[config.mk]
export PLATFORM = ihp-sg13g2
export DESIGN_NAME = cdb_arbiter
export DESIGN_NICKNAME = d
export VERILOG_FILES = /design/src/rtl/cdb_arbiter.sv
export SDC_FILE = /design/constraint.sdc
export NUM_CORES = 1
export LEC_CHECK = 0
export BUFFER_PORTS_ARGS = -buffer_cell sg13g2_buf_1
export CELL_PAD_IN_SITES_DETAIL_PLACEMENT = 0
export CELL_PAD_IN_SITES_GLOBAL_PLACEMENT = 2
export CORE_MARGIN = 24
export CORE_UTILIZATION = 24
export CTS_CLUSTER_DIAMETER = 40
export DETAILED_ROUTE_END_ITERATION = 6
export PLACE_DENSITY_LB_ADDON = 0.12
export SLEW_MARGIN = 20
export SYNTH_ARGS = -nofsm -noshare
export SYNTH_HDL_FRONTEND = slang
export SYNTH_SLANG_ARGS = --single-unit
export TNS_END_PERCENT = 50
[constraint.sdc]
create_clock -name clock -period 1.6 [get_ports clock]
set_input_delay 0.4 -clock clock [delete_from_list [all_inputs] [get_ports clock]]
set_output_delay 0.4 -clock clock [all_outputs]
set_load 0.005 [all_outputs]
[src/rtl/cdb_arbiter.sv]
// cdb_arbiter: round-robin arbiter for the single common data bus.
// Picks at most one valid functional-unit result per cycle, acknowledges it
// combinationally on req_ready, and broadcasts its ROB tag/value on the
// registered cdb_* outputs one cycle later.
// Optional feature macro: CDB_PERF_CNT_EN (per-requester grant counters and a
// contention counter exposed as extra output ports).
//
// Handshake: a transfer happens in a cycle where req_valid[i] && req_ready[i].
// A requester keeps valid/tag/value stable until it sees ready; req_ready is
// computed only from req_valid, rr_ptr, reset and flush, never from itself.

`ifndef ROB_TAG_LEN
`define ROB_TAG_LEN 5
`endif
`ifndef XLEN
`define XLEN 32
`endif

module cdb_arbiter #(
    parameter int NUM_REQ   = 3,
    parameter int REQ_IDX_W = 2
) (
    input  logic                            clock,
    input  logic                            reset,
    input  logic                            flush,
    input  logic [NUM_REQ-1:0]              req_valid,
    input  logic [NUM_REQ*`ROB_TAG_LEN-1:0] req_rob_tag,
    input  logic [NUM_REQ*`XLEN-1:0]        req_value,
    output logic [NUM_REQ-1:0]              req_ready,
    output logic                            cdb_valid,
    output logic [`ROB_TAG_LEN-1:0]         cdb_rob_tag,
    output logic [`XLEN-1:0]                cdb_value,
    output logic [REQ_IDX_W-1:0]            cdb_src
`ifdef CDB_PERF_CNT_EN
    ,
    output logic [NUM_REQ*32-1:0]           perf_grant_cnt,
    output logic [31:0]                     perf_conflict_cnt
`endif
);

    // Reject unsupported configurations at elaboration time.
    if (NUM_REQ < 2 || NUM_REQ > 8) begin : g_bad_num_req
        $error("cdb_arbiter: NUM_REQ must be in 2..8");
    end
    if (REQ_IDX_W < $clog2(NUM_REQ)) begin : g_bad_idx_w
        $error("cdb_arbiter: REQ_IDX_W too narrow for NUM_REQ");
    end

    // Round-robin pointer: first index searched in the next cycle.
    logic [REQ_IDX_W-1:0]    rr_ptr;

    // Arbitration results for the current cycle.
    logic [NUM_REQ-1:0]      grant;
    logic                    grant_any;
    logic [REQ_IDX_W-1:0]    grant_idx;
    logic [`ROB_TAG_LEN-1:0] sel_tag;
    logic [`XLEN-1:0]        sel_value;
    int                      cand;

    // Search from rr_ptr upward with wrap; first valid requester wins.
    // Reset and flush suppress every grant.
    always_comb begin
        grant     = '0;
        grant_any = 1'b0;
        grant_idx = '0;
        sel_tag   = '0;
        sel_value = '0;
        cand      = 0;
        if (!reset && !flush) begin
            for (int off = 0; off < NUM_REQ; off++) begin
                cand = int'(rr_ptr) + off;
                if (cand >= NUM_REQ) begin
                    cand = cand - NUM_REQ;
                end
                if (!grant_any && req_valid[cand]) begin
                    grant_any   = 1'b1;
                    grant[cand] = 1'b1;
                    grant_idx   = cand[REQ_IDX_W-1:0];
                end
            end
            for (int i = 0; i < NUM_REQ; i++) begin
                if (grant[i]) begin
                    sel_tag   = req_rob_tag[i*`ROB_TAG_LEN +: `ROB_TAG_LEN];
                    sel_value = req_value[i*`XLEN +: `XLEN];
                end
            end
        end
    end

    assign req_ready = grant;

    // Register the broadcast and advance the pointer past each winner.
    // Tag 0 is the "no tag" marker: the request is consumed but not broadcast,
    // and the last broadcast payload is left untouched.
    always_ff @(posedge clock) begin
        if (reset) begin
            rr_ptr      <= '0;
            cdb_valid   <= 1'b0;
            cdb_rob_tag <= '0;
            cdb_value   <= '0;
            cdb_src     <= '0;
        end else if (flush) begin
            cdb_valid <= 1'b0;
        end else if (grant_any) begin
            rr_ptr <= (grant_idx == REQ_IDX_W'(NUM_REQ - 1)) ? '0
                                                               : grant_idx + REQ_IDX_W'(1);
            if (sel_tag != '0) begin
                cdb_valid   <= 1'b1;
                cdb_rob_tag <= sel_tag;
                cdb_value   <= sel_value;
                cdb_src     <= grant_idx;
            end else begin
                cdb_valid <= 1'b0;
            end
        end else begin
            cdb_valid <= 1'b0;
        end
    end

`ifdef CDB_PERF_CNT_EN
    logic conflict;
    assign conflict = ($countones(req_valid) >= 2) && !flush;

    // Saturating counters: transfers per requester (tag-0 drops included)
    // and cycles with two or more valid requesters outside a flush.
    always_ff @(posedge clock) begin
        if (reset) begin
            perf_grant_cnt    <= '0;
            perf_conflict_cnt <= '0;
        end else begin
            for (int i = 0; i < NUM_REQ; i++) begin
                if (grant[i] && perf_grant_cnt[i*32 +: 32] != 32'hFFFF_FFFF) begin
                    perf_grant_cnt[i*32 +: 32] <= perf_grant_cnt[i*32 +: 32] + 32'd1;
                end
            end
            if (conflict && perf_conflict_cnt != 32'hFFFF_FFFF) begin
                perf_conflict_cnt <= perf_conflict_cnt + 32'd1;
            end
        end
    end
`endif

endmodule

### Word level (Yosys, flattened, before mapping)

Index checks and enable logic that the tools add are counted.

* flip-flop bits (word level): 42
* word-level logic and storage cells: 87
* bits of input ports: 117
* output and inout bits: 43

* eq/ne operators: 1
* magnitude comparators: 9
* add/sub/neg operators: 6
* bitwise gates (word level): 4
* mux-type cells: 48
* reduce and logical (&&, ||, !) cells: 14

Operators with widths (number)
* $mux 32: 10
* $ge 32x1->1 const B: 3
* $lt 32x4->1 const B: 3
* $mux 3: 7
* $mux 5: 4
* $mux 1: 16
* $mux 2: 5
* $sub 3x2->4 const B: 2
* $bmux 1 s2: 3
* $demux 1 s2: 3
* $ge 3x2->1 const B: 2
* $logic_and 1x1->1: 6
* $or 3x3->3: 2
* $reduce_bool 5->1: 1
* $logic_not 1->1: 4
* $add 2x1->3 const B: 1
* $add 2x2->3 const B: 1
* $reduce_and 3->1: 1
* $reduce_or 3->1: 1
* $sub 2x2->3 const B: 1
* $add 2x1->2 const B: 1
* $eq 2x2->1 const B: 1
* $ge 2x2->1 const B: 1
* $not 1->1: 2
* $reduce_and 2->1: 1

### Logic depth before layout (Yosys ltp)

Gate-level depths: netlist (run 1).

* depth after elaboration: 22
* mapped depth: 11
* gate-level depth less buffers: 7

### Worst setup path before layout (run 1)

OpenSTA, ideal clock, no wires.

* kind: input-to-reg
* from: input req_valid[2]
* to: register cdb_value[0]
* setup time: 0.138 ns
* data required time: 1.462 ns
* stages: 11
* path buffers: 4
* path slack: -0.059 ns
* data arrival time: 1.520 ns
* path through: or2_1 a221oi_1 buf_2 and2_1 a221oi_1 nand4_1 buf_4 nand2b_2 buf_8 buf_8 a221oi_1

* longest elaborated chain between the ends: 19
* elaborated cells on any way between the ends: 37
* those cells by class: 29 x mux; 2 x bitwise; 6 x reduce/logical

RTL lines
* start: declaration: line 26 `input logic [NUM_REQ-1:0] req_valid,`
* $bmux 1 s2: line 75 `if (!grant_any && req_valid[cand]) begin`
* $mux 1 (not written as such) (2 in a row): line 75
* $mux 1: line 75
* $mux 1: line 69 `if (!reset && !flush) begin`
* $logic_not 1->1: line 75
* $logic_and 1x1->1: line 75
* $mux 1: line 75
* $mux 1: line 69
* $logic_not 1->1: line 75
* $logic_and 1x1->1: line 75
* $mux 3: line 75
* $mux 3: line 69
* $mux 5 (3 in a row): line 82 `if (grant[i]) begin`
* $mux 5: line 69
* $reduce_bool 5->1: line 107 `if (sel_tag != '0) begin`
* $reduce_and 3->1 (no line)
* end signal: assignment: line 110 `cdb_value <= sel_value;`
* end: declaration: line 32 `` output logic [`XLEN-1:0] cdb_value, ``

Several ways; a longest one is shown, not always the timed one. The select of a mux whose other input is x is not followed.
A chain may end at the register's enable or synchronous reset.

### Worst setup path after layout (run 1)

* from: input req_valid[1]
* to: register cdb_value[8]

Same word-level chain as after synthesis.

==> results.txt, run 1 <==
simple-gate portion of the synthesized area: 23.5%
initial antenna violation count: 0
worst slew pin tran: 243 ps
hpwl dp: 14000 um
detailed-route via count: 3069
Initial DRT Pass Iterations: 4
final worst-path setup slack: -13.9 ps
startpoint types: input port
largest net degree at the start of global routing: 9
sequential share of power: 55.4%
share of layout cells above drive strength 1: 7.46%
core area: 19100 um2
Synth area leaders: dfrbpq_1, a221oi_1, nand2_1
post-synthesis cell count: 339
Synth top area share: 43.2%
mux cell area share after synthesis: 0%
wire length on Metal2: 8780 um
RSZ-0062 raised after global routing: true
Metal3 wire len: 7440 um
global-route wire length before repair: 24200 um
setup slack, reg-to-reg: 40 ps
max-fanout violation count: 0
Hold Buf Count CTS: 0
sequential share of the synthesized area: 43.2%
Peak Freq: 620 MHz
Max Slew Vio Count: 0
Sw Share: 20.9%
Core Rows: 36
DRC Markers: 0
Area Growth Syn to Fin: 51.3%
post-synthesis cell area: 4760 um2
syn avg cell area: 14.0 um2
Clock Skews: 2.00 ps
Synth Flop Type: dfrbpq_1
drt wl/cell: 26.5 um
status: finished with violations
number of diodes: 0
kind of critical path: input port to flip-flop
PortBufs: 159
well tap count: 0
Synth area leader: dfrbpq_1
Top Metal Used: Metal4
crit path max fanout: 8
Root Buffer: buf_8
Netlist cell types: 26
Power Dens Cells: 391 nW/um2
Clk Latency, worst-skew pair: 170 ps
Vias/cell: 4.97
Chip Height: 189 um
critical path data arrival time: 1640 ps
total die area: 35700 um2
Synth warnings: 1
CP Data Required Time: 1630 ps
Final Total Pwr: 2.82 mW
Hold Crit Class: flip-flop to flip-flop
VDD IR max: 5.19 mV
largest family of logic cells by synthesized area: simple AND/OR/NAND/NOR gates
Tmin final: 1610 ps
# setup viols final: 4
CTS Buffer Depth: 2
max cap viols: 0
routability cong.: 0.563
Remaining Overflow, GRT: 0
CTS Buf Count: 9
Initial Util: 24.9%
DR iter-0 viols: 109
LEAKAGE: 763 nW
TritonCTS clock tree: done
final antenna-violating net count: 0
vias in the first global route: 3348
Worst setup EP type: flip-flop
Post-Route Utilization: 37.6%
Synth Register Bits: 42
CTS H-tree depth: 3
final hold violations: 0
WL Metal4: 138 um
Compound-Gate Fraction of Synth Area: 22.8%
clock network power share: 25.2%
Routed Wire Length: 16400 um
minimum hold slack: 300 ps
Horiz. Die Dim: 189 um
failing checks: negative setup slack
Final Cycle Share: 101%
clock sinks: 42
GRT Total Usage: 6.11%
post-synthesis xor/xnor area fraction: 0%
P_sw: 588 uW
Relative slew margins: 90.3%
clock-pin slew on the worst setup and hold paths: 30 ps
P_int: 2.23 mW
# nets final: 730
Gate power share: 19.4%
Ports: 160
## state kept, by name (all words and copies together), names as in the netlist
| name | flops |
|---|---|
| cdb_valid | 1 |
| rr_ptr | 2 |
| cdb_src | 2 |
| cdb_rob_tag | 5 |
| cdb_value | 32 |
## cell families (layout without fill, tap and decap cells)
family,Yosys count,after routing
other,1,42
buffers and inverters,65,302
AND/OR/NAND/NOR,141,141
AO/OA/AOI/OAI,90,90
flip-flops,42,42
## critical path, cell delays in order
cell	delay, ps
buf_2	70
or2_1	120
a221oi_1	140
buf_2	140
a21o_1	110
a221oi_1	50
nand4_1	90
buf_4	120
nand2b_2	70
buf_8	100
buf_16	80
a221oi_1	140
## cell type report
| cell class | count | area [um2] |
|---|---|---|
| flip-flops and latches | 42 | 2060 |
| clock inverters | 6 | 32.7 |
| repair buffers | 252 | 2160 |
| tie cells | 42 | 305 |
| fillers | 1326 | 11900 |
| multi-input cells | 231 | 2240 |
| clock buffers | 9 | 212 |
| inverters | 35 | 192 |
## metrics by stage
| step | std cells | instance area, um2 | setup TNS (ps) | setup WS [ps] |
|---|---|---|---|---|
| detailed placement | 574 | 6440 | -10580 | -305 |
| global route | 617 | 7200 | -3000 | -100 |
| CTS | 613 | 7000 | -3.33 | -3.33 |
| finish | 617 | 7200 | -41.3 | -13.9 |
| floorplan | 380 | 5140 | -790 | -26.3 |
| global placement | 574 | 6440 | -7870 | -226 |
## worst paths after layout
check,start,end,cells past startpoint
max,req_valid[1],cdb_value[8],12
min,cdb_src[0],cdb_src[0],2
max reg2reg,rr_ptr[0],cdb_value[14],11
min reg2reg,cdb_src[0],cdb_src[0],2
## routing by layer
layer   GRT usage [%]  vias up
Metal3           9.99       21
Metal2           15.0     1327
Metal5              0        -
Metal4         0.0124        0
Metal1              -     1721
## cells in the final DEF (no fill, tap or decap)
| cell type | n |
|---|---|
| buf_1 | 226 |
| nand2_1 | 69 |
| dfrbpq_1 | 42 |
| tiehi | 42 |
| inv_1 | 40 |
| a221oi_1 | 38 |
| nor2_1 | 35 |
| a22oi_1 | 32 |
| buf_8 | 15 |
| o21ai_1 | 13 |
| buf_2 | 12 |
| nand2b_1 | 8 |
| and2_1 | 8 |
| or2_1 | 5 |
| buf_16 | 5 |
| a21oi_1 | 4 |
| nor2b_2 | 3 |
| buf_4 | 3 |
| nand2b_2 | 2 |
| a21oi_2 | 2 |
| and4_1 | 2 |
| nand4_1 | 2 |
| nand3_1 | 2 |
| and3_2 | 1 |
| inv_2 | 1 |
| nor4_2 | 1 |
| a21o_1 | 1 |
| nor2b_1 | 1 |
| nor2_2 | 1 |
| and3_1 | 1 |
## power by group through the flow
stage	combinational, mW	clock [mW]	sequential [mW]
2_1_floorplan	0.267	0	1.57
3_3_place_gp	0.472	0	1.57
3_5_place_dp	0.475	0	1.57
4_1_cts	0.521	0.741	1.56
5_1_grt	0.620	0.783	1.57
6_report	0.545	0.711	1.56
## Yosys cell counts (2+ instances only)
library cell / n
a21oi_1: 6
a221oi_1: 38
a22oi_1: 32
and2_1: 8
and4_1: 2
buf_1: 19
buf_2: 6
buf_8: 4
dfrbpq_1: 42
inv_1: 35
nand2_1: 69
nand2b_1: 9
nand3_1: 2
nand4_1: 2
nor2_1: 36
nor2b_1: 3
o21ai_1: 13
or2_1: 5
## what timing repair did
action / CTS / global route
pin swaps: 10 / 23
setup endpoints to repair: 40 / 45
setup buffers: 24 / 8
gates resized for setup: 18 / 24
No activity file was read; power rests on OpenSTA's default activity.
==> run 2, diff against run 1 <==
--- a/config.mk
+++ b/config.mk
@@ -17,4 +17,4 @@
 export SYNTH_ARGS = -nofsm -noshare
 export SYNTH_HDL_FRONTEND = slang
 export SYNTH_SLANG_ARGS = --single-unit
-export TNS_END_PERCENT = 50
+export TNS_END_PERCENT = 10
==> results.txt, run 2 (synthesis results as in run 1) <==
status: finished clean
CP Data Required Time: 1640 ps (about the same)
PortBufs: 159 (unchanged)
startpoint types: input port
initial antenna violation count: 0 (unchanged)
worst r2r src: rr_ptr[0]
number of diodes: 0 (unchanged)
slowest cell on the critical path: a221oi_1
Final Total Pwr: 2.81 mW (-0.24%)
global-route wire length before repair: 23800 um (-1.6%)
drt wl/cell: 26.6 um (+0.46%)
Hold Buf Count CTS: 0 (unchanged)
hold_sp: cdb_value[13]
largest registers: cdb_value: 32 flops, cdb_rob_tag: 5 flops
Top delay family on crit path: compound AO/OA/AOI/OAI gates
Largest register FFs: 32 (unchanged)
highest-count cells in the layout ignoring fill and taps: buf_1, nand2_1, dfrbpq_1, tiehi, inv_1
vias in the first global route: 3287 (-1.8%)
setup slack, reg-to-reg: 10 ps (-30 ps)
GRT Total Usage: 6.02% (-0.095 points)
Remaining Overflow, GRT: 0 (unchanged)
Finished Cell Area: 7100 um2 (-1.4%)
DRC Markers: 0 (unchanged)
max-fanout violation count: 0 (unchanged)
R2R cell count: 10 (-1)
Initial DRT Pass Iterations: 4 (unchanged)
Core Rows: 36 (unchanged)
Post-Route Utilization: 37.1% (-0.53 points)
core area: 19100 um2 (unchanged)
Largest Register: cdb_value
Ports: 160 (unchanged)
final worst-path setup slack: 0.332 ps (+14.3 ps)
hpwl dp: 14000 um (unchanged)
Worst Hold Depth: 2 (unchanged)
total die area: 35700 um2 (unchanged)
final antenna-violating net count: 0 (unchanged)
largest net degree at the start of global routing: 9 (unchanged)
worst reg2reg path endpoint: cdb_value[14]
Root Buffer: buf_8
Area Growth Syn to Fin: 49.1%
Vias/cell: 4.99 (+0.22%)
Peak Freq: 625 MHz (+0.89%)
critical path data arrival time: 1640 ps (about the same)
clock sinks: 42 (unchanged)
Power Dens Cells: 395 nW/um2 (+1.2%)
TritonCTS clock tree: done
Clock Skews: 2.90 ps (+0.908 ps)
# setup viols final: 0 (-4)
Tmin final: 1600 ps (-14.3 ps)
routability cong.: 0.563 (unchanged)
Horiz. Die Dim: 189 um (unchanged)
Clk Latency, worst-skew pair: 170 ps (about the same)
Worst setup EP type: flip-flop
commonest non-fill, non-tap cell in the layout: buf_1
share of layout cells above drive strength 1: 6.91% (-0.55 points)
well tap count: 0 (unchanged)
Relative slew margins: 90.3% (about the same)
WP buf/inv: 5 (unchanged)
pre-CTS setup slack: -305 ps (unchanged)
Crit path largest cell delay: 220 ps (+80 ps)
Max Slew Vio Count: 0 (unchanged)
crit path launch: req_valid[0]
CTS Buf Count: 9 (unchanged)
final hold violations: 0 (unchanged)
CTS H-tree depth: 3 (unchanged)
RSZ-0062 raised after global routing: true
VDD IR max: 5.18 mV (about the same)
Final Cycle Share: 100% (-0.89 points)
detailed-route via count: 3031 (-1.2%)
CTS Buffer Depth: 2 (unchanged)
kind of critical path: input port to flip-flop
clock-pin slew on the worst setup and hold paths: 30 ps (about the same)
DR iter-0 viols: 106 (-2.8%)
crit path max fanout: 8 (unchanged)
Layout fillers: 1331 (+0.38%)
crit-path cells: buf_8 -> inv_2 -> o21ai_1 -> a21oi_2 -> a221oi_1 -> nand4_1 -> buf_4 -> nand2b_2 -> buf_8 -> buf_16 -> a221oi_1
critical path depth: 11 (-1)
# nets final: 721 (-1.2%)
Hold Crit Class: flip-flop to flip-flop
Hold EP: cdb_value[13]
worst slew pin tran: 244 ps (+0.985 ps)
Cell Area, Placed: 6440 um2 (unchanged)
Initial Util: 24.9% (unchanged)
Routed Wire Length: 16200 um (-1.0%)
max cap viols: 0 (unchanged)
LEAKAGE: 767 nW (+0.59%)
Chip Height: 189 um (unchanged)
==> run 2: cell count changes in the layout (fill, tap and decap cells not counted) <==
cell and delta:
buf_2 -1, nor2_2 -1, buf_1 -7, buf_8 -2, nor2_1 +1, nand2b_2 -1
nand2b_1 +1, buf_4 +1
==> run 2: cell type report <==
| class | instances | area, um2 | area share (%) |
|---|---|---|---|
| timing repair buffer | 243 | 2070 | 29.1 |
| sequential | 42 | 2060 | 29.0 |
| inverter | 35 | 192 | 2.71 |
| multi-input combinational | 231 | 2240 | 31.5 |
| tie | 42 | 305 | 4.29 |
| clock inverter | 6 | 32.7 | 0.460 |
| clock buffer | 9 | 212 | 2.99 |
==> run 2: per-layer routing <==
layer / GRT usage (%) / routed length [um] / vias up
Metal1: - / - / 1703
Metal2: 14.6 / 8740 / 1320
Metal3: 9.92 / 7440 / 8
Metal4: 0 / 22 / 0
Metal5: 0 / 0 / -
==> run 2: worst max-delay path by stage <==
stage	slack [ps]	to
2_1_floorplan	-30	cdb_value[0]
3_3_place_gp	-230	cdb_value[0]
3_5_place_dp	-310	cdb_value[23]
4_1_cts	-10	cdb_value[8]
5_1_grt	-110	cdb_value[28]
6_report	0.3	cdb_value[14]
==> run 2: timing repair <==
| action | 4_1_cts | 5_1_grt |
|---|---|---|
| resized for setup | 14 | 20 |
| pin swaps | 9 | 23 |
| setup buffers | 13 | 7 |
| endpoints found under the setup margin | 40 | 42 |
==> run 2: worst reg2reg max path, stage delays in order, from the launching register on <==
cell	delay, ps
dfrbpq_1	170
nor2b_2	100
o21ai_1	190
a21oi_2	150
a221oi_1	220
nand4_1	200
buf_4	140
nand2b_2	50
buf_8	90
buf_16	70
a221oi_1	70
==> run 2: power by group <==
part / switching (mW) / internal, mW
clock: 0.287 / 0.425
sequential: 0.0271 / 1.53
combinational: 0.274 / 0.263
total: 0.588 / 2.22
==> run 2: stage by stage <==
stage | hold WS [ps] | setup TNS (ps) | std cells
after floorplan | 285 | -790 | 380
after global placement | 287 | -7870 | 574
after detailed placement | 294 | -10580 | 574
after CTS | 303 | -20.2 | 602
after global routing | 318 | -3270 | 608
final | 302 | 0 | 608
==> run 3, diff against run 2 <==
--- a/config.mk
+++ b/config.mk
@@ -8,7 +8,6 @@
 export BUFFER_PORTS_ARGS = -buffer_cell sg13g2_buf_1
 export CELL_PAD_IN_SITES_DETAIL_PLACEMENT = 0
 export CELL_PAD_IN_SITES_GLOBAL_PLACEMENT = 2
-export CORE_MARGIN = 24
 export CORE_UTILIZATION = 24
 export CTS_CLUSTER_DIAMETER = 40
 export DETAILED_ROUTE_END_ITERATION = 6
==> results.txt, run 3 (synthesis results as in run 1) <==
Crit path largest cell delay: 150 ps (-70 ps)
clock sinks: 42 (unchanged)
Tmin final: 1600 ps (-3.09 ps)
Vias/cell: 4.96 (-0.50%)
Initial Util: 25.0% (+0.085 points)
global-route wire length before repair: 22200 um (-6.8%)
Peak Freq: 626 MHz (+0.19%)
DRC Markers: 0 (unchanged)
clock-pin slew on the worst setup and hold paths: 30 ps (about the same)
critical path data arrival time: 1620 ps (-20 ps)
Worst Hold Depth: 2 (unchanged)
Top delay family on crit path: buffers and inverters
Largest Register: cdb_value
Relative slew margins: 90.3% (about the same)
hold_sp: cdb_rob_tag[2]
max cap viols: 0 (unchanged)
hpwl dp: 12600 um (-10%)
register area: 2060 um2 (unchanged)
wire length on Metal2: 7830 um (-10%)
crit path max fanout: 8 (unchanged)
well tap count: 0 (unchanged)
largest registers: cdb_value: 32 flops, cdb_rob_tag: 5 flops
GRT Total Usage: 6.40% (+0.38 points)
Horiz. Die Dim: 176 um (-6.9%)
setup slack, reg-to-reg: 70 ps (+60 ps)
CP dominant cell by count: a221oi_1
Layout fillers: 1315 (-1.2%)
total die area: 30900 um2 (-13%)
Clk Latency, worst-skew pair: 170 ps (about the same)
number of diodes: 0 (unchanged)
Routed Wire Length: 14700 um (-9.3%)
vias in the first global route: 3278 (-0.27%)
Initial DRT Pass Iterations: 4 (unchanged)
status: finished clean
area of the multi-input gates: 2230 um2 (-0.41%)
share of layout cells above drive strength 1: 7.45% (+0.54 points)
worst slew pin tran: 242 ps (-1.17 ps)
Remaining Overflow, GRT: 0 (unchanged)
Power Dens Cells: 393 nW/um2 (-0.56%)
# nets final: 717 (-0.55%)
final hold violations: 0 (unchanged)
WP buf/inv: 5 (unchanged)
CTS H-tree depth: 3 (unchanged)
Worst setup EP type: flip-flop
routability cong.: 0.540 (-4.1%)
CTS Buffer Depth: 2 (unchanged)
largest net degree at the start of global routing: 9 (unchanged)
Core Rows: 36 (unchanged)
RSZ-0062 raised after global routing: true
Final Cycle Share: 99.8% (-0.19 points)
detailed-route via count: 2996 (-1.2%)
core area: 19100 um2 (-0.34%)
initial antenna violation count: 0 (unchanged)
Post-Route Utilization: 37.4% (+0.26 points)
commonest non-fill, non-tap cell in the layout: buf_1
worst r2r src: rr_ptr[0]
worst reg2reg path endpoint: cdb_value[23]
VDD IR max: 8.54 mV (+65%)
Metal3 wire len: 6750 um (-9.2%)
Largest register FFs: 32 (unchanged)
Max Slew Vio Count: 0 (unchanged)
setup TNS after final layout: 0 ps (unchanged)
Area Growth Syn to Fin: 49.7%
max-fanout violation count: 0 (unchanged)
TritonCTS clock tree: done
LEAKAGE: 768 nW (about the same)
CP Data Required Time: 1620 ps (-20 ps)
Clock Skews: 2.27 ps (-0.634 ps)
highest-count cells in the layout ignoring fill and taps: buf_1, nand2_1, dfrbpq_1, tiehi, inv_1
Hold EP: cdb_rob_tag[2]
crit-path cells: buf_16 -> or2_1 -> a221oi_1 -> buf_2 -> a21o_1 -> a221oi_1 -> nand4_1 -> buf_4 -> nand2b_2 -> buf_8 -> buf_8 -> a221oi_1
Root Buffer: buf_8
final antenna-violating net count: 0 (unchanged)
R2R cell count: 11 (+1)
WL Metal4: 112 um (+410%)
CTS Buf Count: 9 (unchanged)
drt wl/cell: 24.3 um (-8.7%)
Hold Crit Class: flip-flop to flip-flop
Chip Height: 176 um (-6.9%)
Ports: 160 (unchanged)
kind of critical path: input port to flip-flop
crit path launch: req_valid[2]
startpoint types: input port
Final Total Pwr: 2.80 mW (-0.20%)
slowest cell on the critical path: a221oi_1
Hold Buf Count CTS: 0 (unchanged)
DR iter-0 viols: 83 (-22%)
PortBufs: 159 (unchanged)
# setup viols final: 0 (unchanged)
==> run 3: cell types whose count changed in the layout (fill, tap and decap cells not counted), sizes merged <==
| cell | delta |
|---|---|
| buf | -4 |
==> run 3: metal layers <==
metal	vias to the layer above	global-route usage [%]	share of wire [%]
Metal3	20	10.8	46
Metal4	0	0	0.76
Metal1	1698	-	-
Metal5	-	0	0
Metal2	1278	15.2	53
==> run 3: power by group <==
| group | switching [mW] | internal (mW) |
|---|---|---|
| registers | 0.0269 | 1.53 |
| clock network | 0.288 | 0.424 |
| logic | 0.264 | 0.266 |
| total | 0.580 | 2.22 |
==> run 3: what timing repair did <==
action                     CTS  global route
pin swaps                    5            16
cloned                       0             0
setup endpoints to repair   35            40
setup buffers                4             4
resized for setup           12            23
==> run 3: layout make-up <==
cell class / instances / share of cell area [%]
clock inverters: 6 / 0.458
flip-flops and latches: 42 / 28.9
clock buffers: 9 / 2.98
multi-input cells: 231 / 31.2
inverters: 35 / 2.70
repair buffers: 239 / 29.5
tie cells: 42 / 4.28
==> run 3: worst min-delay path: stages (launching register included) <==
cell,delay (ps)
dfrbpq_1,170
nand2b_1,40
o21ai_1,50
==> run 3: metrics by stage <==
step                instances  instance area [um2]  setup slack [ps]  hold WS (ps)
finish                    604                 7130              3.42           299
global placement          581                 6550              -225           288
detailed placement        581                 6550              -267           293
CTS                       600                 6920              2.38           304
global route              604                 7130             -95.5           319
floorplan                 380                 5140             -26.3           285
==> run 3: worst max path at each step <==
stage	endpoint	cells past startpoint
after CTS	cdb_value[23]	12
after detailed placement	cdb_value[12]	11
after global placement	cdb_value[28]	10
after global routing	cdb_value[10]	10
final	cdb_value[23]	12
after floorplan	cdb_value[0]	11
